===== src/rtl/mm_pkg.sv =====
// mm_pkg: shared widths, types and dimension-word field positions for mm_seq.
package mm_pkg;
   localparam int MM_ADDR_W = 12;
   localparam int MM_DATA_W = 32;
   localparam int MM_DIM_W  = 16;
   localparam int DIM_ROWS_MSB = 31;
   localparam int DIM_ROWS_LSB = 16;
   localparam int DIM_COLS_MSB = 15;
   localparam int DIM_COLS_LSB = 0;
   typedef logic [MM_DIM_W-1:0]  dim_t;
   typedef logic [MM_ADDR_W-1:0] addr_t;
   typedef logic [MM_DATA_W-1:0] data_t;
   typedef enum logic [2:0] {IDLE, DIM, STREAM, WAIT_ACC, WRITE, DONE} mm_state_e;
endpackage


===== src/rtl/mm_addr_gen.sv =====
// mm_addr_gen: i/j/k loop counters and running A/B/C word pointers for one job.
module mm_addr_gen
   import mm_pkg::*;
#(
   parameter int ADDR_W = MM_ADDR_W,
   parameter int DIM_W  = MM_DIM_W
) (
   input  logic              clk,
   input  logic              reset_n,
   input  logic              start_i,
   input  logic              step_i,
   input  logic              next_elem_i,
   input  logic [DIM_W-1:0]  m_i,
   input  logic [DIM_W-1:0]  k_i,
   input  logic [DIM_W-1:0]  n_i,
   output logic [ADDR_W-1:0] a_addr_o,
   output logic [ADDR_W-1:0] b_addr_o,
   output logic [ADDR_W-1:0] c_addr_o,
   output logic              first_o,
   output logic              last_o,
   output logic              done_o
);
   logic [DIM_W-1:0]  i_q, i_d, j_q, j_d, kk_q, kk_d;
   logic [ADDR_W-1:0] a_base_q, a_base_d, a_q, a_d, b_q, b_d, c_q, c_d;
   logic              row_end;

   assign row_end  = j_q == n_i - DIM_W'(1);
   assign first_o  = kk_q == '0;
   assign last_o   = kk_q == k_i - DIM_W'(1);
   assign done_o   = row_end && i_q == m_i - DIM_W'(1);
   assign a_addr_o = a_q;
   assign b_addr_o = b_q;
   assign c_addr_o = c_q;

   // A/B/C data start at word 1/1/0; row and column bases are rebuilt by addition only
   always_comb begin
      i_d      = i_q;
      j_d      = j_q;
      kk_d     = kk_q;
      a_base_d = a_base_q;
      a_d      = a_q;
      b_d      = b_q;
      c_d      = c_q;
      if (start_i) begin
         i_d      = '0;
         j_d      = '0;
         kk_d     = '0;
         a_base_d = ADDR_W'(1);
         a_d      = ADDR_W'(1);
         b_d      = ADDR_W'(1);
         c_d      = '0;
      end else if (step_i) begin
         kk_d = last_o ? '0 : kk_q + DIM_W'(1);
         a_d  = a_q + ADDR_W'(1);
         b_d  = b_q + ADDR_W'(n_i);
      end else if (next_elem_i) begin
         j_d      = row_end ? '0 : j_q + DIM_W'(1);
         i_d      = row_end ? i_q + DIM_W'(1) : i_q;
         a_base_d = row_end ? a_base_q + ADDR_W'(k_i) : a_base_q;
         a_d      = a_base_d;
         b_d      = ADDR_W'(1) + ADDR_W'(j_d);
         c_d      = c_q + ADDR_W'(1);
      end
   end

   always_ff @(posedge clk or negedge reset_n) begin
      if (!reset_n) begin
         i_q      <= '0;
         j_q      <= '0;
         kk_q     <= '0;
         a_base_q <= '0;
         a_q      <= '0;
         b_q      <= '0;
         c_q      <= '0;
      end else begin
         i_q      <= i_d;
         j_q      <= j_d;
         kk_q     <= kk_d;
         a_base_q <= a_base_d;
         a_q      <= a_d;
         b_q      <= b_d;
         c_q      <= c_d;
      end
   end
endmodule


===== src/rtl/mm_seq.sv =====
// mm_seq: sequences SRAM reads, MAC operand streaming and result writes for one C = A x B job.
module mm_seq
   import mm_pkg::*;
#(
   parameter int ADDR_W = MM_ADDR_W,
   parameter int DATA_W = MM_DATA_W,
   parameter int DIM_W  = MM_DIM_W
) (
   input  logic              clk,
   input  logic              reset_n,
   input  logic              dut_valid,
   output logic              dut_ready,
   output logic [ADDR_W-1:0] dut__tb__sram_input_read_address,
   input  logic [DATA_W-1:0] tb__dut__sram_input_read_data,
   output logic [ADDR_W-1:0] dut__tb__sram_weight_read_address,
   input  logic [DATA_W-1:0] tb__dut__sram_weight_read_data,
   output logic              dut__tb__sram_result_write_enable,
   output logic [ADDR_W-1:0] dut__tb__sram_result_write_address,
   output logic [DATA_W-1:0] dut__tb__sram_result_write_data,
   output logic              mac_valid,
   output logic              mac_first,
   output logic              mac_last,
   output logic [DATA_W-1:0] mac_a,
   output logic [DATA_W-1:0] mac_b,
   input  logic              acc_done,
   input  logic [DATA_W-1:0] acc_data,
   output logic              dim_err
);
   mm_state_e         state_q, state_d;
   logic [DIM_W-1:0]  m_q, m_d, k_q, k_d, n_q, n_d, kb;
   logic [DATA_W-1:0] sum_q, sum_d;
   logic [ADDR_W-1:0] a_addr, b_addr, c_addr;
   logic              valid_q, first_q, last_q, err_q;
   logic              in_dim, zero_dim, mismatch, start, step, next_elem, first, last, done;

   assign in_dim    = state_q == DIM;
   assign m_d       = in_dim ? DIM_W'(tb__dut__sram_input_read_data[DIM_ROWS_MSB:DIM_ROWS_LSB]) : m_q;
   assign k_d       = in_dim ? DIM_W'(tb__dut__sram_input_read_data[DIM_COLS_MSB:DIM_COLS_LSB]) : k_q;
   assign n_d       = in_dim ? DIM_W'(tb__dut__sram_weight_read_data[DIM_COLS_MSB:DIM_COLS_LSB]) : n_q;
   assign kb        = DIM_W'(tb__dut__sram_weight_read_data[DIM_ROWS_MSB:DIM_ROWS_LSB]);
   assign zero_dim  = m_d == '0 || k_d == '0 || n_d == '0;
   assign mismatch  = kb != k_d;
   assign start     = in_dim && !zero_dim && !mismatch;
   assign step      = state_q == STREAM;
   assign next_elem = state_q == WRITE;
   assign sum_d     = (state_q == WAIT_ACC && acc_done) ? acc_data : sum_q;

   mm_addr_gen #(.ADDR_W(ADDR_W), .DIM_W(DIM_W)) u_addr_gen (
      .clk         (clk),
      .reset_n     (reset_n),
      .start_i     (start),
      .step_i      (step),
      .next_elem_i (next_elem),
      .m_i         (m_q),
      .k_i         (k_q),
      .n_i         (n_q),
      .a_addr_o    (a_addr),
      .b_addr_o    (b_addr),
      .c_addr_o    (c_addr),
      .first_o     (first),
      .last_o      (last),
      .done_o      (done)
   );

   always_comb begin
      state_d = state_q;
      case (state_q)
         IDLE:     state_d = (dut_valid && dut_ready) ? DIM : IDLE;
         DIM:      state_d = start ? STREAM : DONE;
         STREAM:   state_d = last ? WAIT_ACC : STREAM;
         WAIT_ACC: state_d = acc_done ? WRITE : WAIT_ACC;
         WRITE:    state_d = done ? DONE : STREAM;
         default:  state_d = IDLE;
      endcase
   end

   // Issue flags are delayed one cycle so they line up with the SRAM read data
   always_ff @(posedge clk or negedge reset_n) begin
      if (!reset_n) begin
         state_q <= IDLE;
         m_q     <= '0;
         k_q     <= '0;
         n_q     <= '0;
         sum_q   <= '0;
         valid_q <= 1'b0;
         first_q <= 1'b0;
         last_q  <= 1'b0;
         err_q   <= 1'b0;
      end else begin
         state_q <= state_d;
         m_q     <= m_d;
         k_q     <= k_d;
         n_q     <= n_d;
         sum_q   <= sum_d;
         valid_q <= step;
         first_q <= step && first;
         last_q  <= step && last;
         err_q   <= in_dim && mismatch;
      end
   end

   assign dut_ready                          = state_q == IDLE;
   assign dut__tb__sram_input_read_address   = dut_ready ? '0 : a_addr;
   assign dut__tb__sram_weight_read_address  = dut_ready ? '0 : b_addr;
   assign dut__tb__sram_result_write_enable  = next_elem;
   assign dut__tb__sram_result_write_address = c_addr;
   assign dut__tb__sram_result_write_data    = sum_q;
   assign mac_valid                          = valid_q;
   assign mac_first                          = first_q;
   assign mac_last                           = last_q;
   assign mac_a                              = valid_q ? tb__dut__sram_input_read_data : '0;
   assign mac_b                              = valid_q ? tb__dut__sram_weight_read_data : '0;
   assign dim_err                            = err_q;
endmodule


===== config.mk =====
export PLATFORM = ihp-sg13g2
export DESIGN_NAME = mm_seq
export DESIGN_NICKNAME = d
export VERILOG_FILES = /design/src/rtl/mm_pkg.sv /design/src/rtl/mm_addr_gen.sv /design/src/rtl/mm_seq.sv
export SDC_FILE = /design/constraint.sdc
export NUM_CORES = 1
export LEC_CHECK = 0
export ABC_CLOCK_PERIOD_IN_PS = 3300
export BUFFER_PORTS_ARGS = -buffer_cell sg13g2_buf_2
export CAP_MARGIN = 20
export CORE_MARGIN = 20
export CORE_UTILIZATION = 38
export CTS_BUF_LIST = sg13g2_buf_8
export DETAILED_ROUTE_END_ITERATION = 16
export HOLD_SLACK_MARGIN = 0.12
export SLEW_MARGIN = 20
export SYNTH_ARGS = -nofsm -noshare
export SYNTH_HDL_FRONTEND = slang
export SYNTH_SLANG_ARGS = --single-unit

===== constraint.sdc =====
create_clock -name clk -period 3.3 [get_ports clk]
set_clock_uncertainty 0.2 [all_clocks]
set_input_delay 0.165 -clock clk [delete_from_list [all_inputs] [get_ports clk]]
set_output_delay 0.165 -clock clk [all_outputs]
set_load 0.02 [all_outputs]

== Yosys cells after proc, flatten, opt, wreduce, memory -nomap -nowiden ==
Index checks and enable logic that the tools add are counted.
Operators by class
  add/sub/neg operators: 11
  multiply operators: 0
  divide/modulo/power cells: 0
  magnitude comparators: 0
  eq/ne operators: 9
  shifts and indexed selects: 0
  multiplexer cells: 36
  bitwise gates (word level): 0
  reduce and logical (&&, ||, !) cells: 23
Operators by type and width (number)
  $mux W16: 14
  $mux W12: 14
  $logic_not A16 Y1: 4
  $mux W32: 2
  $add A16 B1 Y16 const B: 3
  $eq A16 B16 Y1: 3
  $sub A16 B1 Y16 const B: 3
  $add A12 B1 Y12 const B: 2
  $add A12 B12 Y12: 2
  $ne A16 B16 Y1: 1
  $pmux W3 S5: 1
  $add A1 B12 Y12 const A: 1
  $mux W3: 3
  $logic_and A1 B1 Y1: 8
  $eq A3 B2 Y1 const B: 2
  $reduce_bool A2 Y1: 3
  $eq A3 B1 Y1 const B: 1
  $eq A3 B3 Y1 const B: 1
  $logic_not A3 Y1: 1
  $reduce_and A3 Y1: 1
  $reduce_bool A3 Y1: 1
  $logic_not A1 Y1: 2
  $logic_or A1 B1 Y1: 2
  $mux W1: 2
  other kinds (2): 2
Word-level totals
  flip-flop bits (word level): 183
  latch bits: 0
  bits in writable memories: 0
  memory bits (read-only): 0
  output and inout bits: 138
  logic and storage cells: 95
  memories kept: 0

== Depth between registers and ports, before layout ==
Gate-level depths: netlist of run 1.
  word-level depth: 10
  depth in mapped cells: 16
  depth with buffers taken out: 11

== Modules after synthesis ==
From an unflattened synthesis of run 1, not the netlist that was laid out.
Unflattened totals
  cells, all modules: 1470
  area, all modules: 22459.6 sq um
Modules (own cells, without submodules)
  mm_addr_gen: times used 1, cells each 1055, area each 14424.0 sq um
  mm_seq: times used 1, cells each 415, area each 8035.6 sq um

== Least setup slack after synthesis of run 1 ==
No wires, ideal clock.
  path kind: reg-to-reg
  from: reg n_q[1]
  to: reg u_addr_gen.i_q[15]
  setup time: 0.120 ns
  arrival time: 1.915 ns
  data required time: 2.980 ns
  setup slack: 1.065 ns
  stages on the path, launching flop included: 14
  buffers on the path: 3
  period minus slack after synthesis: 2.235 ns
  cells stage by stage: dfrbpq_1 > buf_16 > or4_1 > buf_4 > nor4_2 > mux2_1 > nand4_1 > nor4_2 > and4_2 > buf_8 > and4_2 > nand3_1 > xor2_1 > nor2_2
Between the ends
  word-level cells in the longest chain between the ends: 8
  elaborated cells on any way between the ends: 13
  those cells by class: add/sub (1); eq/ne (2); mux (2); reduce/logical (8)
Ends and longest elaborated chain
  start: declaration: line mm_seq.sv:30  | logic [DIM_W-1:0] m_q, m_d, k_q, k_d, n_q, n_d, kb;
  start signal: assignment: line mm_seq.sv:93  | n_q <= n_d;
  parallel branches: the longest is 8 deep, another holds $sub A16 B1 Y16
  end signal: assignment: line mm_addr_gen.sv:76  | i_q <= i_d;
  end: declaration: line mm_addr_gen.sv:23  | logic [DIM_W-1:0] i_q, i_d, j_q, j_d, kk_q, kk_d;
Several ways; the timed one is not identified.
A chain may end at the register's enable or synchronous reset.

== Final worst setup path of run 1 ==
  from: reg state_q[2]
  to: reg u_addr_gen.kk_q[8]
Between the ends
  word-level cells in the longest chain between the ends: 9
  elaborated cells on any way between the ends: 17
  those cells by class: eq/ne (3); mux (4); reduce/logical (10)
Ends and longest elaborated chain
  start: declaration: line mm_seq.sv:29  | mm_state_e state_q, state_d;
  start signal: assignment: line mm_seq.sv:90  | state_q <= state_d;
  $eq A3 B1 Y1: line mm_seq.sv:36  | assign in_dim = state_q == DIM;
  $mux W16 (on tied branches): line mm_seq.sv:37, mm_seq.sv:38
  $logic_not A16 Y1: line mm_seq.sv:41  | assign zero_dim = m_d == '0 || k_d == '0 || n_d == '0;
  $logic_or A1 B1 Y1 (2 in series): line mm_seq.sv:41
  $logic_not A1 Y1: line mm_seq.sv:43  | assign start = in_dim && !zero_dim && !mismatch;
  $logic_and A1 B1 Y1 (2 in series): line mm_seq.sv:43
  $mux W16 or $reduce_bool A2 Y1 (tied branches)
  end signal: assignment: line mm_addr_gen.sv:78  | kk_q <= kk_d;
  end: declaration: line mm_addr_gen.sv:23
Several ways; a longest one is shown, not always the timed one.

==> impl_results.md, run 1 <==
* Syn nets at 1585
* Mean post-synth cell area at 14.87 um2
* WL Metal2 at 27560 um
* YS warnings at 1
* Tcrit/Tclk final at 87.12%
* Die area at 0.07900 mm2
* Worst Path Max Fanout at 8
* CP max stage delay at 340 ps
* Cell mode on critical path: buf_1
* FMAX at 347.8 MHz
* Worst Setup End Kind: register
* Fill count at 3390
* DR pass1 iterations at 4
* # setup viols final at 0
* Post-synth top cells: dfrbpq_1, o21ai_1, nand2_1
* Final GP Congestion at 0.6108
* Post-CTS Setup Repair Bufs at 0
* Post-DP Area at 0.02384 mm2
* Top cells by area, synth: dfrbpq_1, o21ai_1, mux2_1
* Main synth FF type: dfrbpq_1
* Residual DRC at 0
* First-pass GRT wire length at 83260 um
* Seq cells post-synth at 183
* Area leader, netlist: dfrbpq_1
* Count of final hold-check violations at 0
* Share of post-route cells with drive strength above 1 at 16.24%
* Slew Viols, Final at 0
* NumNets Final at 1947
* Die width at 281.1 um
* Crit path arrival time at 2870 ps
* Vias in the first global route at 11840
* Hpwl dp at 42350 um
* Crit-path cells: nor2b_1 -> buf_1 -> nand3_1 -> nand3_1 -> nand4_1 -> nor4_1 -> and4_1 -> buf_1 -> or2_1 -> buf_1 -> a21oi_1 -> or2_1
* Finished Layout Cells at 1854
* Final core area utilization at 46.26%
* Register area at 0.008965 mm2
* Leak at 2096 nW
* Metal3 Wirelength at 25520 um
* Worst IR Drop VDD at 17.67 mV
* Max Used Layer: Metal4
* RSZ-0062 raised after global routing: no
* Tapcells at 0
* Critical path depth in cells at 12
* Fin crit period at 2875 ps
* Core ar. at 0.05727 mm2
* Status: finished, violations left
* Row count at 63
* # placed instances at 1707
* Initial antenna violation count at 0
* Clock transition at path regs at 30 ps
* Via count at 11700
* Slew margin rel. at 76.70%
* CTS tree: done
* WL per Instance at 29.57 um
* Hold/Removal Path Class: in -> reg
* Starting density of the core at 38.56%
* Later-pin clock latency in the skew report at 310 ps
* Area grow syn2layout at 19.96%
* Max-fanout violation count at 1
* I/O Buffers at 237
* Mapped Cells at 1485
* Most frequent cell after synthesis: dfrbpq_1
* Crit-path slowest cell: and4_1
* Pwr Total at 10.54 mW
* Post-place setup slack at 470.2 ps
* Setup tns final at 0 ps
* CTS buffer count at 49
* Vias/cell at 6.308
* Delay-heaviest family, CP: simple AND/OR/NAND/NOR gates
* Worst Hold Margin at 116.6 ps
* Cell area after layout at 0.02649 mm2
* Failing checks: fanout limit
* Largest net degree at the start of global routing at 17
* Longest Clk Path Bufs at 3
* Final worst slack at 425.0 ps
* Register area share after synthesis at 40.60%
* Setup CP Type: reg -> reg
* H-tree levels at 5
* Worst r2r path cells at 12
* Max Cap Viol at 0
* Crit path buf inv count at 3
* Worst Path Required at 3300 ps
* # IOs at 238
* CTS root buffer: buf_8
* Power per cell area at 397.7 mW/mm2
* GR Util All Layers at 8.887%
* Area of the multi-input gates at 0.01159 mm2
* DRT iter0 DRCs at 610
* GR Overflow Total at 0
* Inserted Diodes at 0
* Post-synth cell types at 35
* Die Y-Extent at 281.1 um
* Routed wl Metal4 at 1731 um
* Clock sinks at 183
* Hold Path Stages at 5
* Netlist Area Pre-Place at 0.02208 mm2
* DRT Wirelength at 54820 um
* Critical path startpoint category: register
* Post-synth top area share at 40.60%
* Worst slew pin tran at 584.2 ps
* Post-route ant nets at 0
metal layers:
layer,track usage (%),vias to the layer above
Metal1,-,5939
Metal2,21.32,5470
Metal3,14.74,286
Metal4,0.1789,0
Metal5,0,-
power by group:
part | total [mW] | switching, mW | internal (mW)
sequential | 4.70 | 0.606 | 4.09
combinational | 4.08 | 2.28 | 1.80
clock | 1.76 | 0.661 | 1.10
total | 10.5 | 3.55 | 6.99
cells in the final DEF, fill, tap and decap left out, types with 68 or more instances in the layout:
| master | instances |
|---|---|
| buf_1 | 121 |
| nand2_1 | 129 |
| nand3_1 | 77 |
| buf_2 | 241 |
| and2_1 | 95 |
| dfrbpq_1 | 183 |
| mux2_1 | 69 |
| o21ai_1 | 140 |
| a21oi_1 | 68 |
| dlygate4sd3_1 | 89 |
| nor2_1 | 115 |
logic make-up (layout without fill, tap and decap cells):
family,Yosys count,count (layout),share of synthesized area [%]
muxes,69,69,5.669
xor gates and xnor gates,113,113,7.427
AOI/OAI and AO/OA,274,274,12.17
DFF,183,183,40.60
and+or+nand+nor,666,666,27.19
buffers and inverters,180,549,6.942
sequential cells by signal (all words and copies together), names as in the netlist, 16 cells and up:
signal and flops:
n_q 16, u_addr_gen.kk_q 16, u_addr_gen.j_q 16, dut__tb__sram_result_write_data 32
u_addr_gen.i_q 16, m_q 16, k_q 16
timing repair:
| action | in CTS | in global routing |
|---|---|---|
| endpoints found under the hold margin | 91 | 0 |
| hold buffers | 89 | 0 |
| resized for setup | 0 | 0 |
worst paths after layout:
| path | startpoint | endpoint | slack, ps |
|---|---|---|---|
| setup / recovery | state_q[2] | u_addr_gen.kk_q[8] | 420 |
| hold / removal | tb__dut__sram_weight_read_data[27] | dim_err | 120 |
| setup reg to reg | state_q[2] | u_addr_gen.kk_q[8] | 420 |
| hold reg to reg | dut__tb__sram_result_write_data[13] | dut__tb__sram_result_write_data[13] | 120 |
| max in group asynchronous | reset_n | m_q[9] | 1630 |
| min in group asynchronous | reset_n | u_addr_gen.a_addr_o[1] | 280 |
worst reg2reg max path: stages (launching register included):
cell	delay, ps
dfrbpq_1	230
nor2b_1	280
buf_1	230
nand3_1	190
nand3_1	90
nand4_1	150
nor4_1	260
and4_1	340
buf_1	200
or2_1	160
buf_1	200
a21oi_1	100
or2_1	110
layout make-up:
| cell class | count | area share [%] |
|---|---|---|
| multi-input cells | 1122 | 43.73 |
| flip-flops and latches | 183 | 33.84 |
| repair buffers | 451 | 17.05 |
| clock buffers | 49 | 4.362 |
| inverters | 40 | 0.8287 |
| clock inverters | 9 | 0.1849 |
No activity file was read; power rests on OpenSTA's default activity.
==> run 2: changes to the inputs <==
--- a/config.mk
+++ b/config.mk
@@ -16,4 +16,5 @@
 export SLEW_MARGIN = 20
 export SYNTH_ARGS = -nofsm -noshare
 export SYNTH_HDL_FRONTEND = slang
+export SYNTH_HIERARCHICAL = 1
 export SYNTH_SLANG_ARGS = --single-unit
==> constraint.sdc (replaced) <==
create_clock -name clk -period 3.3 [get_ports clk]
set_clock_uncertainty 0.2 [all_clocks]
set_input_delay 0.165 -clock clk [delete_from_list [all_inputs] [get_ports clk]]
set_output_delay 0.165 -clock clk [all_outputs]
set_load 0.1 [all_outputs]
==> run 2 against run 1 <==
  * The run still ends with fanout limit unresolved
  * Cell count fell by 0.38%
  * First-iteration DRC count shrank 8.7%
  * Register-to-register slack got worse by 140 ps
  * Utilization is 0.30 points higher
  * Total power up 11%
  * Setup slack lost 140 ps
  * Sequential power decreased by 3%
  * Worst hold slack worse by 2.5 ps
  * Synthesized cell count fell by 1.0%
  * Combinational power is 32% higher
  * Count of clock-buffer cells in the layout is the same
  * Global-route usage about the same
  * Largest cell class unchanged
  * Largest power group is now combinational cells
==> impl_results.md, run 2 <==
* Cell mode on critical path: and4_1
* Share of post-route cells with drive strength above 1 at 17.49%
* Delay-heaviest family, CP: simple AND/OR/NAND/NOR gates
* GR Overflow Total at 0
* Commonest non-fill, non-tap cells in the layout: buf_2, dfrbpq_1, buf_1, nor2_1, dlygate4sd3_1
* Fin crit period at 3012 ps
* WL per Instance at 30.06 um
* RSZ-0062 raised after global routing: no
* Top cells by area, synth: dfrbpq_1, mux2_1, xnor2_1
* Die width at 283.1 um
* Main synth FF type: dfrbpq_1
* Crit-path cells: nor2b_2 -> buf_1 -> and3_2 -> o21ai_1 -> a221oi_1 -> and4_1 -> or2_1 -> and4_1 -> nand4_1 -> nor2_2 -> and4_1 -> nand3_1 -> nor2_1 -> nand2_1 -> xor2_1 -> nor2_1
* I/O Buffers at 237
* Post-synth top cells: dfrbpq_1, nor2_1, buf_1
* Crit-path slowest cell: dfrbpq_1
* NumNets Final at 1940
* Failing checks: fanout limit
* Die Y-Extent at 283.1 um
* P_sw at 4.850 mW
* Starting density of the core at 38.83%
* Max FFs per register at 32
* Routed wl Metal4 at 2053 um
* Hpwl dp at 43080 um
* Clock sinks at 183
* Post-synth cell types at 40
* Via count at 11760
* Tapcells at 0
* Vias/cell at 6.368
* Worst Hold Margin at 114.2 ps
* CP max stage delay at 260 ps
* Slew margin rel. at 70.80%
* First-pass GRT wire length at 84380 um
* Largest net degree at the start of global routing at 17
* Syn nets at 1570
* Seq cells post-synth at 183
* Longest Clk Path Bufs at 3
* Switching part of the total at 41.39%
* Worst IR Drop VDD at 11.05 mV
* Post-route ant nets at 0
* # setup viols final at 0
* FMAX at 332.0 MHz
* Clock power share at 15.2%
* Post-synth top area share at 39.92%
* Metal3 Wirelength at 23410 um
* Mapped Cells at 1470
* CTS tree: done
* Clock transition at path regs at 30 ps
* Int Pwr at 6.866 mW
* Netlist Area Pre-Place at 0.02246 mm2
* Later-pin clock latency in the skew report at 310 ps
* Final GP Congestion at 0.5567
* Residual DRC at 0
* CTS root buffer: buf_8
* Area leader, netlist: dfrbpq_1
* Row count at 63
* Fill count at 3425
* Tcrit/Tclk final at 91.28%
* Inserted Diodes at 0
* Setup CP Type: reg -> reg
* Seq pwr share at 38.7%
* Worst Setup End Kind: register
* Vias in the first global route at 11700
* WL Metal2 at 30040 um
* Slew Viols, Final at 0
* Initial antenna violation count at 0
* Post-place setup slack at 250.5 ps
* Critical path startpoint category: register
* DRT iter0 DRCs at 557
* Final worst slack at 287.7 ps
* YS warnings at 4
* Most frequent cell after synthesis: dfrbpq_1
* Worst slew pin tran at 732.3 ps
* # IOs at 238
* Mean post-synth cell area at 15.28 um2
* GR Util All Layers at 8.896%
* DRT Wirelength at 55520 um
* Power per cell area at 435.1 mW/mm2
* DR pass1 iterations at 5
* Count of final hold-check violations at 0
* Post-DP Area at 0.02418 mm2
* Status: finished, violations left
* Setup tns final at 0 ps
* Crit path buf inv count at 1
* Worst Path Required at 3280 ps
* Commonest non-fill, non-tap cell in the layout: buf_2
* Leak at 2101 nW
* Area grow syn2layout at 19.91%
* Max-fanout violation count at 1
* CTS buffer count at 49
* Max Cap Viol at 0
* Hold/Removal Path Class: reg -> reg
* Crit path arrival time at 2990 ps
* Worst Path Max Fanout at 8
* H-tree levels at 5
* Die area at 0.08016 mm2
* Core ar. at 0.05784 mm2
* Combinational share of power at 46.1%
* Cell area after layout at 0.02693 mm2
* Register area share after synthesis at 39.92%
run 2: final timing paths:
kind	start	endpoint	slack, ps	cells after the start
worst max-delay path	state_q[0]	u_addr_gen/kk_q[15]	290	16
worst min-delay path	dut__tb__sram_result_write_data[30]	dut__tb__sram_result_write_data[30]	110	1
worst max register to register	state_q[0]	u_addr_gen/kk_q[15]	290	16
worst min register to register	dut__tb__sram_result_write_data[30]	dut__tb__sram_result_write_data[30]	110	1
max in group asynchronous	reset_n	m_q[11]	1680	6
min in group asynchronous	reset_n	u_addr_gen/a_base_q[11]	290	2
run 2: stage by stage:
stage / total power, mW / utilization (%) / cells
global placement: 9.715 / 41.81 / 1694
global route: 12.29 / 46.57 / 1847
finish: 11.72 / 46.57 / 1847
detailed placement: 9.814 / 41.81 / 1694
CTS: 11.74 / 46.55 / 1846
floorplan: 8.707 / - / 1470
run 2: cell families after synthesis:
| kind of cell | share of synthesized area (%) |
|---|---|
| multiplexers | 7.028 |
| flip-flops | 39.92 |
| AND/OR/NAND/NOR | 25.66 |
| XOR/XNOR | 8.466 |
| AO/OA/AOI/OAI | 11.35 |
| buffers and inverters | 7.586 |
run 2: area by class of cell:
| class | count | area (um2) | area share [%] |
|---|---|---|---|
| repair buffers | 458 | 4612 | 17.12 |
| multi-input cells | 1083 | 11800 | 43.80 |
| inverters | 65 | 355.6 | 1.320 |
| clock inverters | 9 | 48.99 | 0.1819 |
| flip-flops and latches | 183 | 8965 | 33.29 |
| clock buffers | 49 | 1156 | 4.291 |
run 2: metal layers:
layer / GRT usage, % / share of wire [%] / up-vias
Metal3: 13.50 / 42 / 317
Metal2: 22.83 / 54 / 5517
Metal5: 0 / 0.031 / -
Metal1: - / - / 5922
Metal4: 0.2572 / 3.7 / 6
run 2: timing repair:
item                                    4_1_cts  5_1_grt
endpoints found under the setup margin        0        1
hold buffers                                 94        0
setup buffers                                 0        1
resized for setup                             0        1
endpoints found under the hold margin        89        0
run 2: power by group through the flow:
stage                     combinational (mW)  clock (mW)  sequential, mW
final                                   5.40        1.78            4.54
after global routing                    5.76        1.91            4.62
after CTS                               5.40        1.81            4.54
after detailed placement                5.26           0            4.56
after global placement                  5.18           0            4.54
after floorplan                         3.67           0            5.04
run 2: worst reg2reg max path, stage by stage (launching register included):
cell      delay, ps
dfrbpq_1        260
nor2b_2         190
buf_1           180
and3_2          190
o21ai_1          70
a221oi_1        180
and4_1          260
or2_1           100
and4_1          200
nand4_1         200
nor2_2          140
and4_1          220
nand3_1         130
nor2_1          120
nand2_1          80
xor2_1          110
nor2_1           60
==> run 3: changes to the inputs <==
--- a/config.mk
+++ b/config.mk
@@ -10,7 +10,6 @@
 export CAP_MARGIN = 20
 export CORE_MARGIN = 20
 export CORE_UTILIZATION = 38
-export CTS_BUF_LIST = sg13g2_buf_8
 export DETAILED_ROUTE_END_ITERATION = 16
 export HOLD_SLACK_MARGIN = 0.12
 export SLEW_MARGIN = 20
==> run 3 against run 2 <==
  * Clock power rose by 23%
  * Non-clock buffer count rose by 34
  * Largest cell class unchanged
  * The run still ends with fanout limit unresolved
  * Cell count is 1.8% higher
  * Global-route usage rose by 0.18 points
  * Worst hold slack gained 2.0 ps
  * Count of clock-buffer cells in the layout unchanged
  * Sequential power hardly changed
==> impl_results.md, run 3 (synthesis results as in run 2) <==
* Starting density of the core at 38.83%
* CTS root buffer: buf_8
* Hpwl dp at 43080 um
* Max Cap Viol at 0
* Critical path startpoint category: register
* Core ar. at 0.05784 mm2
* P_sw at 4.931 mW
* DRT iter0 DRCs at 549
* Max-fanout violation count at 1
* Worst Hold Margin at 116.2 ps
* Power per cell area at 437.4 mW/mm2
* Post-route ant nets at 0
* Inserted Diodes at 0
* Tapcells at 0
* Largest net degree at the start of global routing at 17
* Final GP Congestion at 0.5567
* Leak at 2068 nW
* Later-pin clock latency in the skew report at 370 ps
* Worst Path Required at 3350 ps
* H-tree levels at 5
* Routed wl Metal4 at 2142 um
* Worst Path Max Fanout at 8
* Vias/cell at 6.344
* DR pass1 iterations at 5
* Crit-path cells: nor2b_2 -> buf_1 -> and3_2 -> o21ai_1 -> a221oi_1 -> and4_1 -> or2_1 -> and4_1 -> nand4_1 -> nor2_2 -> and4_1 -> nand3_1 -> nor2_1 -> nand2_1 -> xor2_1 -> nor2_1
* Clock sinks at 183
* Slew Viols, Final at 0
* Switching part of the total at 40.51%
* Commonest non-fill, non-tap cells in the layout: buf_2, dfrbpq_1, dlygate4sd3_1, buf_1, nor2_1
* RSZ-0062 raised after global routing: no
* Worst slew pin tran at 672.3 ps
* # IOs at 238
* Final core area utilization at 48.13%
* # placed instances at 1694
* Initial antenna violation count at 0
* Hold/Removal Path Class: reg -> reg
* Cell mode on critical path: and4_1
* Longest Clk Path Bufs at 3
* WL per Instance at 30.12 um
* Row count at 63
* Finished Layout Cells at 1881
* Commonest non-fill, non-tap cell in the layout: buf_2
* Post-place setup slack at 250.5 ps
* Via count at 11930
* FMAX at 331.1 MHz
* Worst IR Drop VDD at 11.15 mV
* GR Util All Layers at 9.076%
* WL Metal2 at 31030 um
* CTS buffer count at 49
* Die area at 0.08016 mm2
* Crit-path slowest cell: dfrbpq_1
* Worst Setup End Kind: register
* CP max stage delay at 260 ps
* Seq pwr share at 37.3%
* Status: finished, violations left
* Failing checks: fanout limit
* Share of post-route cells with drive strength above 1 at 17.17%
* Area grow syn2layout at 23.94%
* Int Pwr at 7.241 mW
* # setup viols final at 0
* I/O Buffers at 237
* Slew margin rel. at 73.19%
* Combinational share of power at 44.7%
* DRT Wirelength at 56660 um
* CTS tree: done
* Clock power share at 18.0%
* NumNets Final at 1974
* Setup CP Type: reg -> reg
* Tcrit/Tclk final at 91.53%
* Die width at 283.1 um
* Delay-heaviest family, CP: simple AND/OR/NAND/NOR gates
* Clock transition at path regs at 30 ps
* Final worst slack at 279.4 ps
* Die Y-Extent at 283.1 um
* Crit path arrival time at 3070 ps
* Count of final hold-check violations at 0
* Vias in the first global route at 11840
* Metal3 Wirelength at 23490 um
* Setup tns final at 0 ps
* Crit path buf inv count at 1
* Max FFs per register at 32
* Fin crit period at 3021 ps
* Residual DRC at 0
* GR Overflow Total at 0
* First-pass GRT wire length at 85940 um
## run 3: changes by cell type in the layout (fill, tap and decap cells not counted)
| cell | before | now |
|---|---|---|
| dlygate4sd3_1 | 94 | 128 |
| buf_16 | 0 | 16 |
| buf_8 | 49 | 33 |
## run 3: worst paths after layout
kind,start,endpoint,slack [ps],depth (start not counted)
min in group asynchronous,reset_n,u_addr_gen/a_base_q[11],220,2
hold / removal,dut__tb__sram_result_write_data[3],dut__tb__sram_result_write_data[3],120,1
setup reg to reg,state_q[0],u_addr_gen/kk_q[15],280,16
hold reg to reg,dut__tb__sram_result_write_data[3],dut__tb__sram_result_write_data[3],120,1
setup / recovery,state_q[0],u_addr_gen/kk_q[15],280,16
max in group asynchronous,reset_n,m_q[11],1750,6
## run 3: repair_timing
action                                  CTS  global route
hold endpoints to repair                101             0
hold buffers                            128             0
endpoints found under the setup margin    0             1
gates resized for setup                   0             1
setup buffers                             0             1
## run 3: worst register-to-register path, delay by kind of cell, from the launching register on
family                 cells  stage delay, ps
buffers and inverters      1             180
AND/OR/NAND/NOR           12            1890
XOR/XNOR                   1             110
flip-flops                 1             260
AO/OA/AOI/OAI              2             250
## run 3: area by class of cell
type | count | area, um2
sequential | 183 | 8965
multi-input combinational | 1083 | 11800
inverter | 65 | 355.6
timing repair buffer | 492 | 5167
clock inverter | 9 | 48.99
clock buffer | 49 | 1504
fill | 3364 | 30000
## run 3: per-layer routing
metal   part of all wire (%)  GRT usage [%]  up-vias
Metal2                    55          23.60     5611
Metal3                    41          13.53      323
Metal1                     -              -     6000
Metal5                     0              0        -
Metal4                   3.8         0.2680        0
## run 3: power by group through the flow
stage	combinational (mW)	clock, mW	sequential (mW)
2_1_floorplan	3.67	0	5.04
5_1_grt	5.80	2.32	4.62
4_1_cts	5.42	2.22	4.54
6_report	5.44	2.19	4.55
3_5_place_dp	5.26	0	4.56
3_3_place_gp	5.18	0	4.54
## run 3: per-stage QoR
| stage | total power [mW] | area (um2) |
|---|---|---|
| final | 12.17 | 27840 |
| after global routing | 12.75 | 27840 |
| after CTS | 12.19 | 27830 |
| after detailed placement | 9.814 | 24180 |
| after global placement | 9.715 | 24180 |
| after floorplan | 8.707 | 22460 |
